$ cat src/rtl/if_pc_sel_ctrl_pkg.sv
// Shared IF-stage constants: PC mux select codes, controller state encoding,
// and the hard-wired zero register address.
package if_pc_sel_ctrl_pkg;

    localparam logic       PC_SEL_SEQ   = 1'b0;
    localparam logic       PC_SEL_REDIR = 1'b1;
    localparam logic [4:0] REG_ZERO     = 5'd0;

    typedef enum logic {
        ST_RUN      = 1'b0,
        ST_REDIRECT = 1'b1
    } state_e;

endpackage

$ cat src/rtl/if_pc_sel_ctrl.sv
// IF PC-source and pipeline-register control: load-use bubbles, memory-wait
// freeze, and a registered two-cycle redirect for taken branches/jumps.
module if_pc_sel_ctrl
    import if_pc_sel_ctrl_pkg::*;
#(
    parameter int unsigned PC_W   = 32,
    parameter int unsigned REG_AW = 5,
    parameter int unsigned CNT_W  = 16
) (
    input  logic              clk,
    input  logic              rst,
    input  logic [REG_AW-1:0] id_rs,
    input  logic [REG_AW-1:0] id_rt,
    input  logic              id_uses_rt,
    input  logic              ex_memread,
    input  logic [REG_AW-1:0] ex_rt,
    input  logic              br_taken,
    input  logic [PC_W-1:0]   br_target,
    input  logic              mem_busy,
    output logic              pc_sel,
    output logic              pc_we,
    output logic              ifid_we,
    output logic              ifid_flush,
    output logic              idex_flush,
    output logic [PC_W-1:0]   redirect_pc,
    output logic [CNT_W-1:0]  stall_cnt
);

    state_e            r_state;
    state_e            w_state_nxt;
    logic [PC_W-1:0]   r_redirect_pc;
    logic [CNT_W-1:0]  r_stall_cnt;
    logic              w_load_use;
    logic              w_latch_target;

    assign w_load_use = ex_memread && (ex_rt != REG_ZERO) &&
                        ((ex_rt == id_rs) || (id_uses_rt && (ex_rt == id_rt)));

    // Priority: rst, mem_busy, pending redirect, new branch, load-use.
    always_comb begin
        pc_sel         = PC_SEL_SEQ;
        pc_we          = 1'b1;
        ifid_we        = 1'b1;
        ifid_flush     = 1'b0;
        idex_flush     = 1'b0;
        w_state_nxt    = r_state;
        w_latch_target = 1'b0;
        if (rst) begin
            w_state_nxt = ST_RUN;
        end else if (mem_busy) begin
            pc_we   = 1'b0;
            ifid_we = 1'b0;
            pc_sel  = (r_state == ST_REDIRECT) ? PC_SEL_REDIR : PC_SEL_SEQ;
        end else if (r_state == ST_REDIRECT) begin
            pc_sel      = PC_SEL_REDIR;
            ifid_flush  = 1'b1;
            w_state_nxt = ST_RUN;
        end else if (br_taken) begin
            pc_we          = 1'b0;
            ifid_flush     = 1'b1;
            idex_flush     = 1'b1;
            w_latch_target = 1'b1;
            w_state_nxt    = ST_REDIRECT;
        end else if (w_load_use) begin
            pc_we      = 1'b0;
            ifid_we    = 1'b0;
            idex_flush = 1'b1;
        end
    end

    always_ff @(posedge clk) begin
        if (rst) begin
            r_state       <= ST_RUN;
            r_redirect_pc <= '0;
            r_stall_cnt   <= '0;
        end else begin
            r_state <= w_state_nxt;
            if (w_latch_target) begin
                r_redirect_pc <= br_target;
            end
            if (!pc_we && (r_stall_cnt != '1)) begin
                r_stall_cnt <= r_stall_cnt + 1'b1;
            end
        end
    end

    assign redirect_pc = r_redirect_pc;
    assign stall_cnt   = r_stall_cnt;

endmodule

$ cat config.mk
export PLATFORM = ihp-sg13g2
export DESIGN_NAME = if_pc_sel_ctrl
export DESIGN_NICKNAME = d
export VERILOG_FILES = /design/src/rtl/if_pc_sel_ctrl_pkg.sv /design/src/rtl/if_pc_sel_ctrl.sv
export SDC_FILE = /design/constraint.sdc
export NUM_CORES = 1
export LEC_CHECK = 0
export BUFFER_PORTS_ARGS = -buffer_cell sg13g2_buf_2
export CAP_MARGIN = 0
export CORE_MARGIN = 20
export CORE_UTILIZATION = 45
export DETAILED_ROUTE_END_ITERATION = 16
export PLACE_DENSITY = 0.8
export SETUP_SLACK_MARGIN = 0.15
export SLEW_MARGIN = 20
export SYNTH_ARGS = -nofsm -noshare
export SYNTH_HDL_FRONTEND = slang
export SYNTH_SLANG_ARGS = --single-unit
$ cat constraint.sdc
create_clock -name clk -period 1.4 [get_ports clk]
set_clock_uncertainty 0.15 [all_clocks]
set_input_delay 0.07 -clock clk [delete_from_list [all_inputs] [get_ports clk]]
set_output_delay 0.07 -clock clk [all_outputs]
set_load 0.005 [all_outputs]
==> results summary, run 1 <==
The tightest hold path in the finished design has a slack of 0.0346 ns. The flop-to-flop setup slack came out at 0.09 ns. The area of combinational cells with multiple inputs came out at about 1900 µm².

The congestion estimate from routability-driven global placement came to 0.533. The clock network latency to the later pin of the worst-skew pair is 0.23 ns. The final instance area is 6890 µm².

The level count of the clock H-tree is 3. The share of the yosys chip area belonging to registers came out at a little over half. The startpoint identified for the worst register-to-register timing path is stall_cnt[5]$_SDFFE_PP0P_. The slowest stage of the critical path is the nor4_2 cell. Tap insertion was completed with 0 tapcells. The post-route DRC violation count is 0. The endpoint identified for the worst register-to-register timing path is stall_cnt[13]$_SDFFE_PP0P_. The worst IR drop on VDD is 7.29 mV. Once detail routing completed, the nets flagged for antenna violations numbered 0.

The sum of routed wire segments on Metal2 is 7310 µm. The slew of the pin with the lowest slew margin is 0.259 ns. In the layout the commonest cells are buf_2 (114), nand2_1 (66), tiehi (49).

The number of iterations in the first detailed-routing pass came out at 4. The number of hold-slack violations in the final timing report came out at 0. The die outline height came out at 140 µm.

The clock-pin slew on the worst setup and hold paths is around 0.050 ns. TritonCTS built the clock tree. The die footprint is 19500 µm². The number of sinks driven by the clock tree came out at 49. The end point of the worst hold path is r_state$_SDFFE_PP0N_.

The routed wire length on Metal3 is 3950 µm. The flow ran to the end, and the final reports show no timing, DRC or antenna violations. The most common flop cell mapped by yosys is dfrbpq_1.

STA classifies the critical path startpoint as a flip-flop. The commonest non-fill, non-tap cell in the layout is buf_2. Measured against its own limit, the worst slew margin works out to between 80% and 90%. The count of cell types in the netlist is 29. The critical path goes through nand4_1 -> nor4_2 -> buf_2 -> nor2b_2 -> a21o_1 -> a21oi_1. The total leakage power is ~200 nW. The flip-flop and latch area is 2420 µm². The maximum fanout along the worst path came out at 5. The launch point of the critical path is stall_cnt[5]$_SDFFE_PP0P_.

The fraction of final layout cells sized beyond drive strength 1 is 28.2%. The utilization of the core after routing is 73.4%. The endpoint type of the worst setup path is a flip-flop. The synthesized flop and latch total is ~50. The longest individual stage delay on the worst path came out at between 0.2 and 0.25 ns. The number of nets in the final layout came out at 570. The total power is 2.81 mW.

The final layout contains routed wiring with a total length of 11500 µm. The number of warnings printed during yosys synthesis is 1. The global router's overall resource usage came out at 7.85%. The number of buffers on the longest clock path is 2. The number of buffers added on ports is 105. The die boundary width is 140 µm. The number of top-level pins came out at 106.

The minimum clock period is ~1.3 ns. The depth of the worst hold-timing path is 3. The count of cells in the finished layout, fillers not included, comes to 522. The number of DRC markers after the initial detailed-route iteration is 191. The max-cap check violation count came out at 0. Summed over all nets, wire length on Metal4 after detailed routing comes to 284 µm. The core footprint came out at 9390 µm². The number of antenna violations at the first check in global routing came to 0.

The endpoint required time on the critical path is 1.35 ns. The global route total overflow is 0. On the critical path the largest part of the delay comes from simple AND/OR/NAND/NOR gates.

The number of global-route vias before repair is 2594. After detailed placement, the total cell area comes to between 5000 and 6000 µm². The synthesized instance count came out at 277. The combined buffer and inverter count along the critical path came out at 1. The initial core utilization came out at 47.5%.

The ratio of final minimum period to clock period came out at 93.2%. The detailed-route wire length per cell came out at 22.1 µm. The floorplan row count came out at 25. The endpoint arrival time on the critical path came out at 1.26 ns. A synthesized cell averages around 16 µm². The maximum clock rate came out at 766 MHz. The number of antenna diodes in the final layout is 0. The area growth from synthesis to layout came out at 54.5%. Setup repair after global routing could not meet its margin everywhere. After detailed routing, the number of vias per cell comes to 4.99. Counting cells, the worst reg-to-reg path comes to 6. The worst hold path belongs to the class input pin to flip-flop. Detailed placement finished with a half-perimeter wire length of 8410 µm.

The largest net degree at the start of global routing is 9. The cell area after synthesis came out at around 4500 µm². The fill cell instance count of the final layout is 433. The max-fanout violation count was 0. The via count came out at 2606. In this run the clock root is driven by a buf_4. The number of buffers added by the clock tree synthesis step came out at 9. Setup violations remaining at the end of the flow were counted as 0. The critical path in this run is classified as flip-flop to flip-flop.

The power density normalized to cell area came out at 408 nW/µm². The first global-routing pass estimated 17200 µm of wire. The worst hold path begins at br_taken.

The number of slew-limit violations in the final report is 0. Including well taps, the total number of placed cells is approximately 450.
==> stage by stage <==
step | setup slack [ns] | TNS (ns)
after detailed placement | -0.0502 | -0.198
after floorplan | 0.0558 | 0
after global routing | 0.0288 | 0
after global placement | 0.0136 | 0
final | 0.0947 | 0
after CTS | 0.120 | 0
==> flip-flops by register name, summed over array words and instances, names as in the netlist <==
register     cells
r_state          1
redirect_pc     32
stall_cnt       16
==> worst max-delay path by stage <==
| stage | endpoint | slack, ns | depth (start not counted) |
|---|---|---|---|
| floorplan | stall_cnt[10]$_SDFFE_PP0P_ | 0.06 | 6 |
| global placement | stall_cnt[13]$_SDFFE_PP0P_ | 0.01 | 6 |
| detailed placement | stall_cnt[14]$_SDFFE_PP0P_ | -0.05 | 8 |
| CTS | stall_cnt[6]$_SDFFE_PP0P_ | 0.12 | 6 |
| global route | stall_cnt[6]$_SDFFE_PP0P_ | 0.03 | 6 |
| finish | stall_cnt[13]$_SDFFE_PP0P_ | 0.09 | 6 |
==> cell type report <==
| class | count | area share (%) |
|---|---|---|
| tie | 49 | 5.16 |
| sequential | 49 | 35.1 |
| clock buffer | 9 | 1.90 |
| clock inverter | 7 | 0.553 |
| inverter | 12 | 1.03 |
| multi-input combinational | 199 | 27.5 |
| timing repair buffer | 197 | 28.7 |
==> cells by family after synthesis <==
group,after synthesis,share of synthesized area [%]
AOI/OAI and AO/OA,58,12.9
xor gates and xnor gates,10,3.26
buffers and inverters,28,4.19
DFF,49,53.8
muxes,4,1.63
other,1,0.163
and+or+nand+nor,127,24.0
==> what timing repair did <==
| action | 4_1_cts | 5_1_grt |
|---|---|---|
| gates resized for setup | 9 | 13 |
| setup endpoints to repair | 17 | 34 |
| hold buffers | 35 | 0 |
| pin swaps | 6 | 13 |
| endpoints found under the hold margin | 35 | 0 |
| setup buffers | 16 | 9 |
| gates cloned | 0 | 0 |
==> per-layer routing <==
metal | vias up | share of wire (%) | global-route usage, %
Metal5 | - | 0 | 0
Metal4 | 0 | 2.5 | 0
Metal3 | 52 | 34 | 9.76
Metal2 | 1146 | 63 | 23.4
Metal1 | 1408 | - | -
==> tightest hold or removal path, stage by stage <==
cell	delay, ns
buf_2	0.08
and2_2	0.14
a21o_1	0.09
==> where the power goes <==
| part | total (mW) | internal, mW | switching (mW) |
|---|---|---|---|
| sequential | 1.95 | 1.93 | 0.0128 |
| clock | 0.565 | 0.252 | 0.313 |
| combinational | 0.298 | 0.166 | 0.131 |
==> cells in the mapped netlist (2+ instances only) <==
cell       n  area, µm²
a21o_1     9        114
and2_1     3       27.2
a21oi_1   43        390
mux2_1     4       72.6
nand2b_1   2       18.1
xor2_1     9        131
nor2_1    12       87.1
nand2_1   66        479
nand4_1    6       65.3
a221oi_1   2       29.0
nand3_1   13        118
buf_1     13       94.3
o21ai_1    2       18.1
inv_1     12       65.3
dfrbpq_1  49       2400
buf_2      3       27.2
nor2b_1    6       54.4
and4_1     4       58.1
nor4_1     2       21.8
nor3_1     8       72.6
Power figures use the tool's default switching activity.
==> run 2: changes to the inputs <==
--- a/config.mk
+++ b/config.mk
@@ -11,8 +11,8 @@
 export CORE_UTILIZATION = 45
 export DETAILED_ROUTE_END_ITERATION = 16
 export PLACE_DENSITY = 0.8
+export RECOVER_POWER = 25
 export SETUP_SLACK_MARGIN = 0.15
-export SLEW_MARGIN = 20
 export SYNTH_ARGS = -nofsm -noshare
 export SYNTH_HDL_FRONTEND = slang
 export SYNTH_SLANG_ARGS = --single-unit
==> run 2 against run 1 <==
Effect of this change: global-route usage is the same; final cell count is the same; die area is the same; critical path type unchanged; critical endpoint is now stall_cnt[6]$_SDFFE_PP0P_; highest routed layer unchanged.
==> results summary, run 2 (synthesis gave the netlist of run 1 again) <==
Status: completed (unchanged). The startpoint of the most critical hold path is br_taken (unchanged). The endpoint arrival time on the critical path is 1.25 ns (was 1.26 ns). The max-fanout violation count is 0 (unchanged). The floorplan row count came out at 25 (unchanged). The average vias per placed instance came out at 4.98 (was 4.99). The number of buffers added by the clock tree synthesis step came out at 9 (unchanged). The endpoint of the worst-slack reg-to-reg timing path was stall_cnt[6]$_SDFFE_PP0P_ (was stall_cnt[13]$_SDFFE_PP0P_).

The number of nets in the final layout is 570 (unchanged). The level count of the clock H-tree is 3 (unchanged). The largest net degree at the start of global routing is 9 (unchanged). The number of DRC markers after the initial detailed-route iteration is 174 (was 191). The number of hold-slack violations in the final timing report is 0 (unchanged). The endpoint type of the worst setup path was a flip-flop (unchanged).

The clock-pin slew on the worst setup and hold paths is 0.05 ns (about the same). The total leakage power came out at 201 nW (was 203 nW). The commonest non-fill, non-tap cell in the layout is buf_2 (unchanged). The launch point of the critical path is stall_cnt[5]$_SDFFE_PP0P_ (unchanged). The cell total after placement is 446 (unchanged). The endpoint required time on the critical path is 1.35 ns (about the same). The termination of the worst setup path was stall_cnt[6]$_SDFFE_PP0P_ (was stall_cnt[13]$_SDFFE_PP0P_). The die outline height came out at 140 µm (unchanged). The number of global-route vias before repair came out at 2594 (unchanged).

The final weighted congestion in routability-driven placement was 0.533 (unchanged). The final HPWL from detailed placement is 8410 µm (unchanged). The combined buffer and inverter count along the critical path came out at 0 (was 1). The clock tree root driver cell is buf_4 (unchanged). The number of cells on the worst reg-to-reg path came out at 6 (unchanged).

The number of slew-limit violations in the final report came out at 0 (unchanged). The routed wire length on Metal3 is 3940 µm (was 3950 µm). The power density normalized to cell area came out at 410 nW/µm² (was 408 nW/µm²). The detailed-route wire length per cell came out at 22.0 µm (was 22.1 µm). The final number of setup-violating endpoints was 0 (unchanged). The flip-flop and latch area came out at 2420 µm² (unchanged). The headroom to the max-slew limit is 89.9% (was 89.7%). The Metal4 routed wirelength is 371 µm (was 284 µm).

The via count was 2601 (was 2606). The portion of total power attributed to the clock network came out at 20.2% (was 20.1%). Worst-path cell chain: nand4_1 -> nor4_2 -> and2_2 -> nor3_1 -> a21o_1 -> a21oi_1 (was nand4_1 -> nor4_2 -> buf_2 -> nor2b_2 -> a21o_1 -> a21oi_1). The fraction of final layout cells sized beyond drive strength 1 came out at 23.4% (was 28.2%). The slowest stage cell on the critical path is nor4_2 (unchanged). The worst IR drop on VDD came out at 7.39 mV (was 7.29 mV). RSZ-0062 raised after global routing: true (unchanged). The non-filler instance count after layout is 522 (unchanged). The core footprint came out at 9390 µm² (unchanged). The area of combinational cells with multiple inputs is 1900 µm² (unchanged). The number of flip-flops under the largest register name came out at 32 (unchanged). The number of buffers on the longest clock path is 2 (unchanged). The share of total power in sequential cells came out at 69.4% (was 69.3%).

The category of the critical setup timing path is flip-flop to flip-flop (unchanged). The final antenna diode count came out at 0 (unchanged). The sort of element at the start of the critical path is a flip-flop (unchanged). The number of iterations in the first detailed-routing pass came out at 4 (unchanged). The slew of the pin with the lowest slew margin is 0.254 ns (was 0.259 ns). The longest individual stage delay on the worst path came out at 0.22 ns (about the same).

The number of antenna violations at the first check in global routing is 0 (unchanged). The number of sinks driven by the clock tree came out at 49 (unchanged). The sum of routed wire segments on Metal2 came out at 7170 µm (was 7310 µm). The post-placement setup slack came to -0.0502 ns (unchanged). The TritonCTS clock tree is built (unchanged). The ratio of final minimum period to clock period is 93.1% (was 93.2%). The switching power was 0.457 mW (about the same).

The initial core utilization is 47.5% (unchanged). The overall routed net length is 11500 µm (about the same). The global-route wire length before repair is 17200 µm (unchanged).

The path class of the lowest-slack min-delay path was input pin to flip-flop (unchanged). The flop-to-flop setup slack came to 0.1 ns (was 0.09 ns). The minimum clock period came out at 1.30 ns (was 1.31 ns).

The number of top-level pins came out at 106 (unchanged). The maximum fanout along the worst path is 5 (unchanged). The die footprint is 19500 µm² (unchanged).

The worst path setup slack after routing came out at 0.0972 ns (was 0.0947 ns). Most frequent cells in the layout: buf_2 (89), buf_1 (71), nand2_1 (66) (was buf_2 (114), nand2_1 (66), tiehi (49)). The clock network latency to the later pin of the worst-skew pair is 0.23 ns (about the same). The net switching share of the total power came out at 16.3% (about the same).

The maximum clock rate came to 768 MHz (was 766 MHz). The global route total overflow came to 0 (unchanged). The total number of tap cells is 0 (unchanged). The logic depth of the worst path, buffers included came out at 6 (unchanged). The internal portion of total power came out at 2.35 mW (about the same). The count of nets left with antenna violations after detail routing is 0 (unchanged). The kind of cell adding the most delay to the critical path is simple AND/OR/NAND/NOR gates (unchanged). The number of buffers added on ports came to 105 (unchanged).

The global router's overall resource usage was 7.85% (unchanged). The max-cap check violation count was 0 (unchanged). The fill cell instance count of the final layout is 449 (was 433). The launching point of the worst reg2reg path is stall_cnt[5]$_SDFFE_PP0P_ (unchanged). The die boundary width is 140 µm (unchanged). The power share of the combinational group came out at 10.4% (was 10.6%). The post-route DRC violation count came out at 0 (unchanged).

The area growth from synthesis to layout is 53.5% (was 54.5%).
run 2: worst reg2reg max path: stages (launching register included):
cell      delay (ns)
dfrbpq_2        0.20
nand4_1         0.17
nor4_2          0.22
and2_2          0.19
nor3_1          0.06
a21o_1          0.13
a21oi_1         0.07
run 2: power groups by stage:
stage	clock network, mW	logic, mW	registers [mW]
2_1_floorplan	0	0.0994	1.97
3_3_place_gp	0	0.211	1.97
3_5_place_dp	0	0.216	1.98
4_1_cts	0.592	0.285	1.94
5_1_grt	0.630	0.322	1.95
6_report	0.566	0.293	1.95
run 2: metal layers:
layer,GRT usage (%),vias up,part of all wire [%]
Metal2,23.4,1130,62
Metal4,0,0,3.2
Metal5,0,-,0
Metal1,-,1407,-
Metal3,9.76,64,34
run 2: worst min-delay path by stage:
stage                                   end  cells past startpoint  slack [ns]
2_1_floorplan                    ifid_flush                      1        0.02
4_1_cts                r_state$_SDFFE_PP0N_                      3        0.03
3_5_place_dp    redirect_pc[5]$_SDFFE_PP0P_                      3        0.09
6_report               r_state$_SDFFE_PP0N_                      3        0.03
3_3_place_gp   redirect_pc[19]$_SDFFE_PP0P_                      3        0.09
5_1_grt                r_state$_SDFFE_PP0N_                      3        0.04
run 2: area by class of cell:
class | instances | share of cell area [%]
sequential | 49 | 35.3
timing repair buffer | 197 | 28.2
clock inverter | 7 | 0.557
tie | 49 | 5.20
clock buffer | 9 | 1.91
multi-input combinational | 199 | 27.7
inverter | 12 | 1.03
run 2: through the flow:
step	total power, mW	TNS, ns	cell area (µm²)	utilization, %	hold slack (ns)
after detailed placement	2.19	-0.198	5900	62.8	0.0946
after floorplan	2.07	0	4810	-	0.0188
after global placement	2.19	0	5900	62.8	0.0908
after global routing	2.90	0	6840	72.9	0.0370
after CTS	2.82	0	6780	72.3	0.0272
final	2.81	0	6840	72.9	0.0306
run 2: repair_timing:
item,in CTS,in global routing
gates cloned,0,0
hold buffers,35,0
pin swaps,6,13
setup endpoints to repair,17,34
setup buffers,16,9
gates resized for setup,9,13
hold endpoints to repair,35,0
==> run 3: changes to the inputs <==
--- a/config.mk
+++ b/config.mk
@@ -5,11 +5,13 @@
 export SDC_FILE = /design/constraint.sdc
 export NUM_CORES = 1
 export LEC_CHECK = 0
-export BUFFER_PORTS_ARGS = -buffer_cell sg13g2_buf_2
+export BUFFER_PORTS_ARGS = -buffer_cell sg13g2_buf_1
 export CAP_MARGIN = 0
 export CORE_MARGIN = 20
 export CORE_UTILIZATION = 45
+export CTS_CLUSTER_DIAMETER = 40
 export DETAILED_ROUTE_END_ITERATION = 16
+export GPL_TIMING_DRIVEN = 0
 export PLACE_DENSITY = 0.8
 export RECOVER_POWER = 25
 export SETUP_SLACK_MARGIN = 0.15
==> run 3 against run 2 <==
Effect of this change: sequential power hardly changed; final cell count is 4.0% higher; flip-flop and latch count stayed put; register-to-register slack worse by 0.096 ns; setup slack worse by 0.096 ns; largest power group unchanged.
==> results summary, run 3 (synthesis gave the netlist of run 1 again) <==
Status: completed (unchanged). The worst IR drop on VDD is 5.06 mV (was 7.39 mV). The slew of the pin with the lowest slew margin is 0.235 ns (was 0.254 ns). RSZ-0062 raised after global routing: true (unchanged).

The endpoint required time on the critical path came to 1.36 ns (was 1.35 ns). The share of total power in sequential cells came to 67.2% (was 69.4%). The global router's overall resource usage is 9.21% (was 7.85%). The TritonCTS clock tree is built (unchanged).

The die boundary width came out at 140 µm (unchanged). The non-filler instance count after layout came out at 543 (was 522). The endpoint of the worst-slack reg-to-reg timing path is stall_cnt[10]$_SDFFE_PP0P_ (was stall_cnt[6]$_SDFFE_PP0P_). The detailed-route wire length per cell is 24.9 µm (was 22.0 µm). The maximum clock rate came out at 715 MHz (was 768 MHz). The core footprint is 9390 µm² (unchanged). The final antenna diode count is 0 (unchanged). The headroom to the max-slew limit came out at 90.6% (was 89.9%). The portion of total power attributed to the clock network came out at 20.4% (was 20.2%).

The max-cap check violation count was 0 (unchanged). The number of global-route vias before repair was 2806 (was 2594). The path class of the lowest-slack min-delay path is input pin to flip-flop (unchanged). The slowest stage cell on the critical path is nor4_2 (unchanged). The floorplan row count is 25 (unchanged). The clock network latency to the later pin of the worst-skew pair is 0.24 ns (was 0.23 ns). The number of flip-flops under the largest register name is 32 (unchanged).

The die footprint is 19500 µm² (unchanged). The global route total overflow came to 0 (unchanged). The flop-to-flop setup slack is 0.001 ns (was 0.1 ns). The number of top-level pins is 106 (unchanged). The power density normalized to cell area is 396 nW/µm² (was 410 nW/µm²). The launch point of the critical path is stall_cnt[1]$_SDFFE_PP0P_ (was stall_cnt[5]$_SDFFE_PP0P_). The max-fanout violation count came out at 0 (unchanged). The overall routed net length is 13500 µm (was 11500 µm).

The count of nets left with antenna violations after detail routing came out at 0 (unchanged). The number of buffers added by the clock tree synthesis step came out at 9 (unchanged). The number of iterations in the first detailed-routing pass came out at 4 (unchanged). The endpoint arrival time on the critical path is 1.36 ns (was 1.25 ns). The number of hold-slack violations in the final timing report was 0 (unchanged). The power share of the combinational group is 12.5% (was 10.4%). The endpoint type of the worst setup path is a flip-flop (unchanged).

The largest net degree at the start of global routing came to 9 (unchanged). The commonest non-fill, non-tap cell in the layout was buf_1 (was buf_2). The launching point of the worst reg2reg path is stall_cnt[1]$_SDFFE_PP0P_ (was stall_cnt[5]$_SDFFE_PP0P_). The number of nets in the final layout is 591 (was 570). The switching power is 0.511 mW (was 0.457 mW). The number of slew-limit violations in the final report came to 0 (unchanged). The sort of element at the start of the critical path was a flip-flop (unchanged).

The ratio of final minimum period to clock period came out at 99.9% (was 93.1%). The maximum fanout along the worst path was 5 (unchanged). The combined buffer and inverter count along the critical path came out at 2 (was 0). The most prevalent standard cell on the critical path is nor4_2. The cell total after placement was 445 (was 446). The category of the critical setup timing path is flip-flop to flip-flop (unchanged). The level count of the clock H-tree came out at 3 (unchanged). The global-route wire length before repair was 19700 µm (was 17200 µm). The via count is 2901 (was 2601). The logic depth of the worst path, buffers included came out at 8 (was 6).

The minimum clock period is 1.40 ns (was 1.30 ns). The total number of tap cells came to 0 (unchanged). The average vias per placed instance was 5.34 (was 4.98).

The final number of setup-violating endpoints is 0 (unchanged). The fraction of final layout cells sized beyond drive strength 1 is 17.3% (was 23.4%). The number of DRC markers after the initial detailed-route iteration is 270 (was 174). The initial core utilization is 47.5% (unchanged). The longest individual stage delay on the worst path is 0.22 ns (about the same).

The number of buffers added on ports was 105 (unchanged). The depth of the worst hold-timing path came out at 4 (was 3). The total leakage power came to 184 nW (was 201 nW).

The area growth from synthesis to layout is 64.3% (was 53.5%). The internal portion of total power came to 2.39 mW (was 2.35 mW). The kind of cell adding the most delay to the critical path is simple AND/OR/NAND/NOR gates (unchanged). The number of sinks driven by the clock tree is 49 (unchanged). The die outline height is 140 µm (unchanged). The final weighted congestion in routability-driven placement came to 0.532 (was 0.533). The final HPWL from detailed placement is 8900 µm (was 8410 µm). The total power came out at 2.90 mW (was 2.81 mW). Worst-path cell chain: nand4_1 -> buf_4 -> nor4_2 -> and2_2 -> nor4_2 -> buf_2 -> nand3_1 -> a21oi_2 (was nand4_1 -> nor4_2 -> and2_2 -> nor3_1 -> a21o_1 -> a21oi_1). The termination of the worst setup path is stall_cnt[10]$_SDFFE_PP0P_ (was stall_cnt[6]$_SDFFE_PP0P_). The number of cells on the worst reg-to-reg path came out at 8 (was 6). The post-route DRC violation count came to 0 (unchanged).

The net switching share of the total power is 17.6% (was 16.3%). The number of antenna violations at the first check in global routing is 0 (unchanged). The clock-pin slew on the worst setup and hold paths was 0.06 ns (was 0.05 ns). The number of buffers on the longest clock path came out at 2 (unchanged). The clock tree root driver cell was buf_4 (unchanged). Most frequent cells in the layout: buf_1 (146), nand2_1 (58), tiehi (49) (was buf_2 (89), buf_1 (71), nand2_1 (66)).
run 3: worst reg2reg max path, stage by stage (launching register included):
cell and delay, ns:
dfrbpq_2 0.20, nand4_1 0.12, buf_4 0.11, nor4_2 0.22, and2_2 0.22, nor4_2 0.07
buf_2 0.09, nand3_1 0.06, a21oi_2 0.05
run 3: routing by layer:
layer	share of wire, %	vias to the layer above	track usage [%]	wire length, µm
Metal3	34	117	11.1	4590
Metal4	4.7	0	0.0959	640
Metal5	0	-	0	0
Metal2	61	1330	27.9	8280
Metal1	-	1454	-	-
run 3: worst min path at each step:
| stage | startpoint | endpoint | slack (ns) |
|---|---|---|---|
| 2_1_floorplan | mem_busy | ifid_flush | 0.02 |
| 3_3_place_gp | br_target[28] | redirect_pc[28]$_SDFFE_PP0P_ | 0.09 |
| 3_5_place_dp | br_target[31] | redirect_pc[31]$_SDFFE_PP0P_ | 0.09 |
| 4_1_cts | rst | stall_cnt[7]$_SDFFE_PP0P_ | 0.05 |
| 5_1_grt | br_taken | redirect_pc[0]$_SDFFE_PP0P_ | 0.08 |
| 6_report | br_taken | redirect_pc[0]$_SDFFE_PP0P_ | 0.06 |
run 3: timing repair:
item,CTS,global route
setup buffers,32,16
hold buffers,34,0
setup endpoints to repair,44,47
hold endpoints to repair,35,0
pin swaps,22,28
gates resized for setup,38,62
gates cloned,0,0
run 3: per-stage QoR:
step	hold slack [ns]	setup TNS, ns	worst slack (ns)	util (%)	cell area (µm²)
after CTS	0.0540	0	0.0617	73.1	6860
after floorplan	0.0188	0	0.0558	-	4810
after global routing	0.0846	-0.349	-0.0570	78.0	7320
after global placement	0.0853	-1.37	-0.151	59.4	5580
final	0.0635	0	0.00139	78.0	7320
after detailed placement	0.0918	-5.25	-0.434	60.5	5680
run 3: final cells by class:
type	count	area, µm²
tie	49	356
sequential	49	2420
buffer	16	212
clock buffer	9	131
fill	391	2070
multi-input combinational	199	2030
timing repair buffer	202	2070
inverter	12	70.8
clock inverter	7	38.1
run 3: power by group through the flow:
stage	Sequential, mW	Combinational, mW	Clock (mW)
3_3_place_gp	1.97	0.183	0
5_1_grt	1.94	0.391	0.660
4_1_cts	1.94	0.304	0.601
2_1_floorplan	1.97	0.0994	0
6_report	1.95	0.362	0.590
3_5_place_dp	1.98	0.200	0
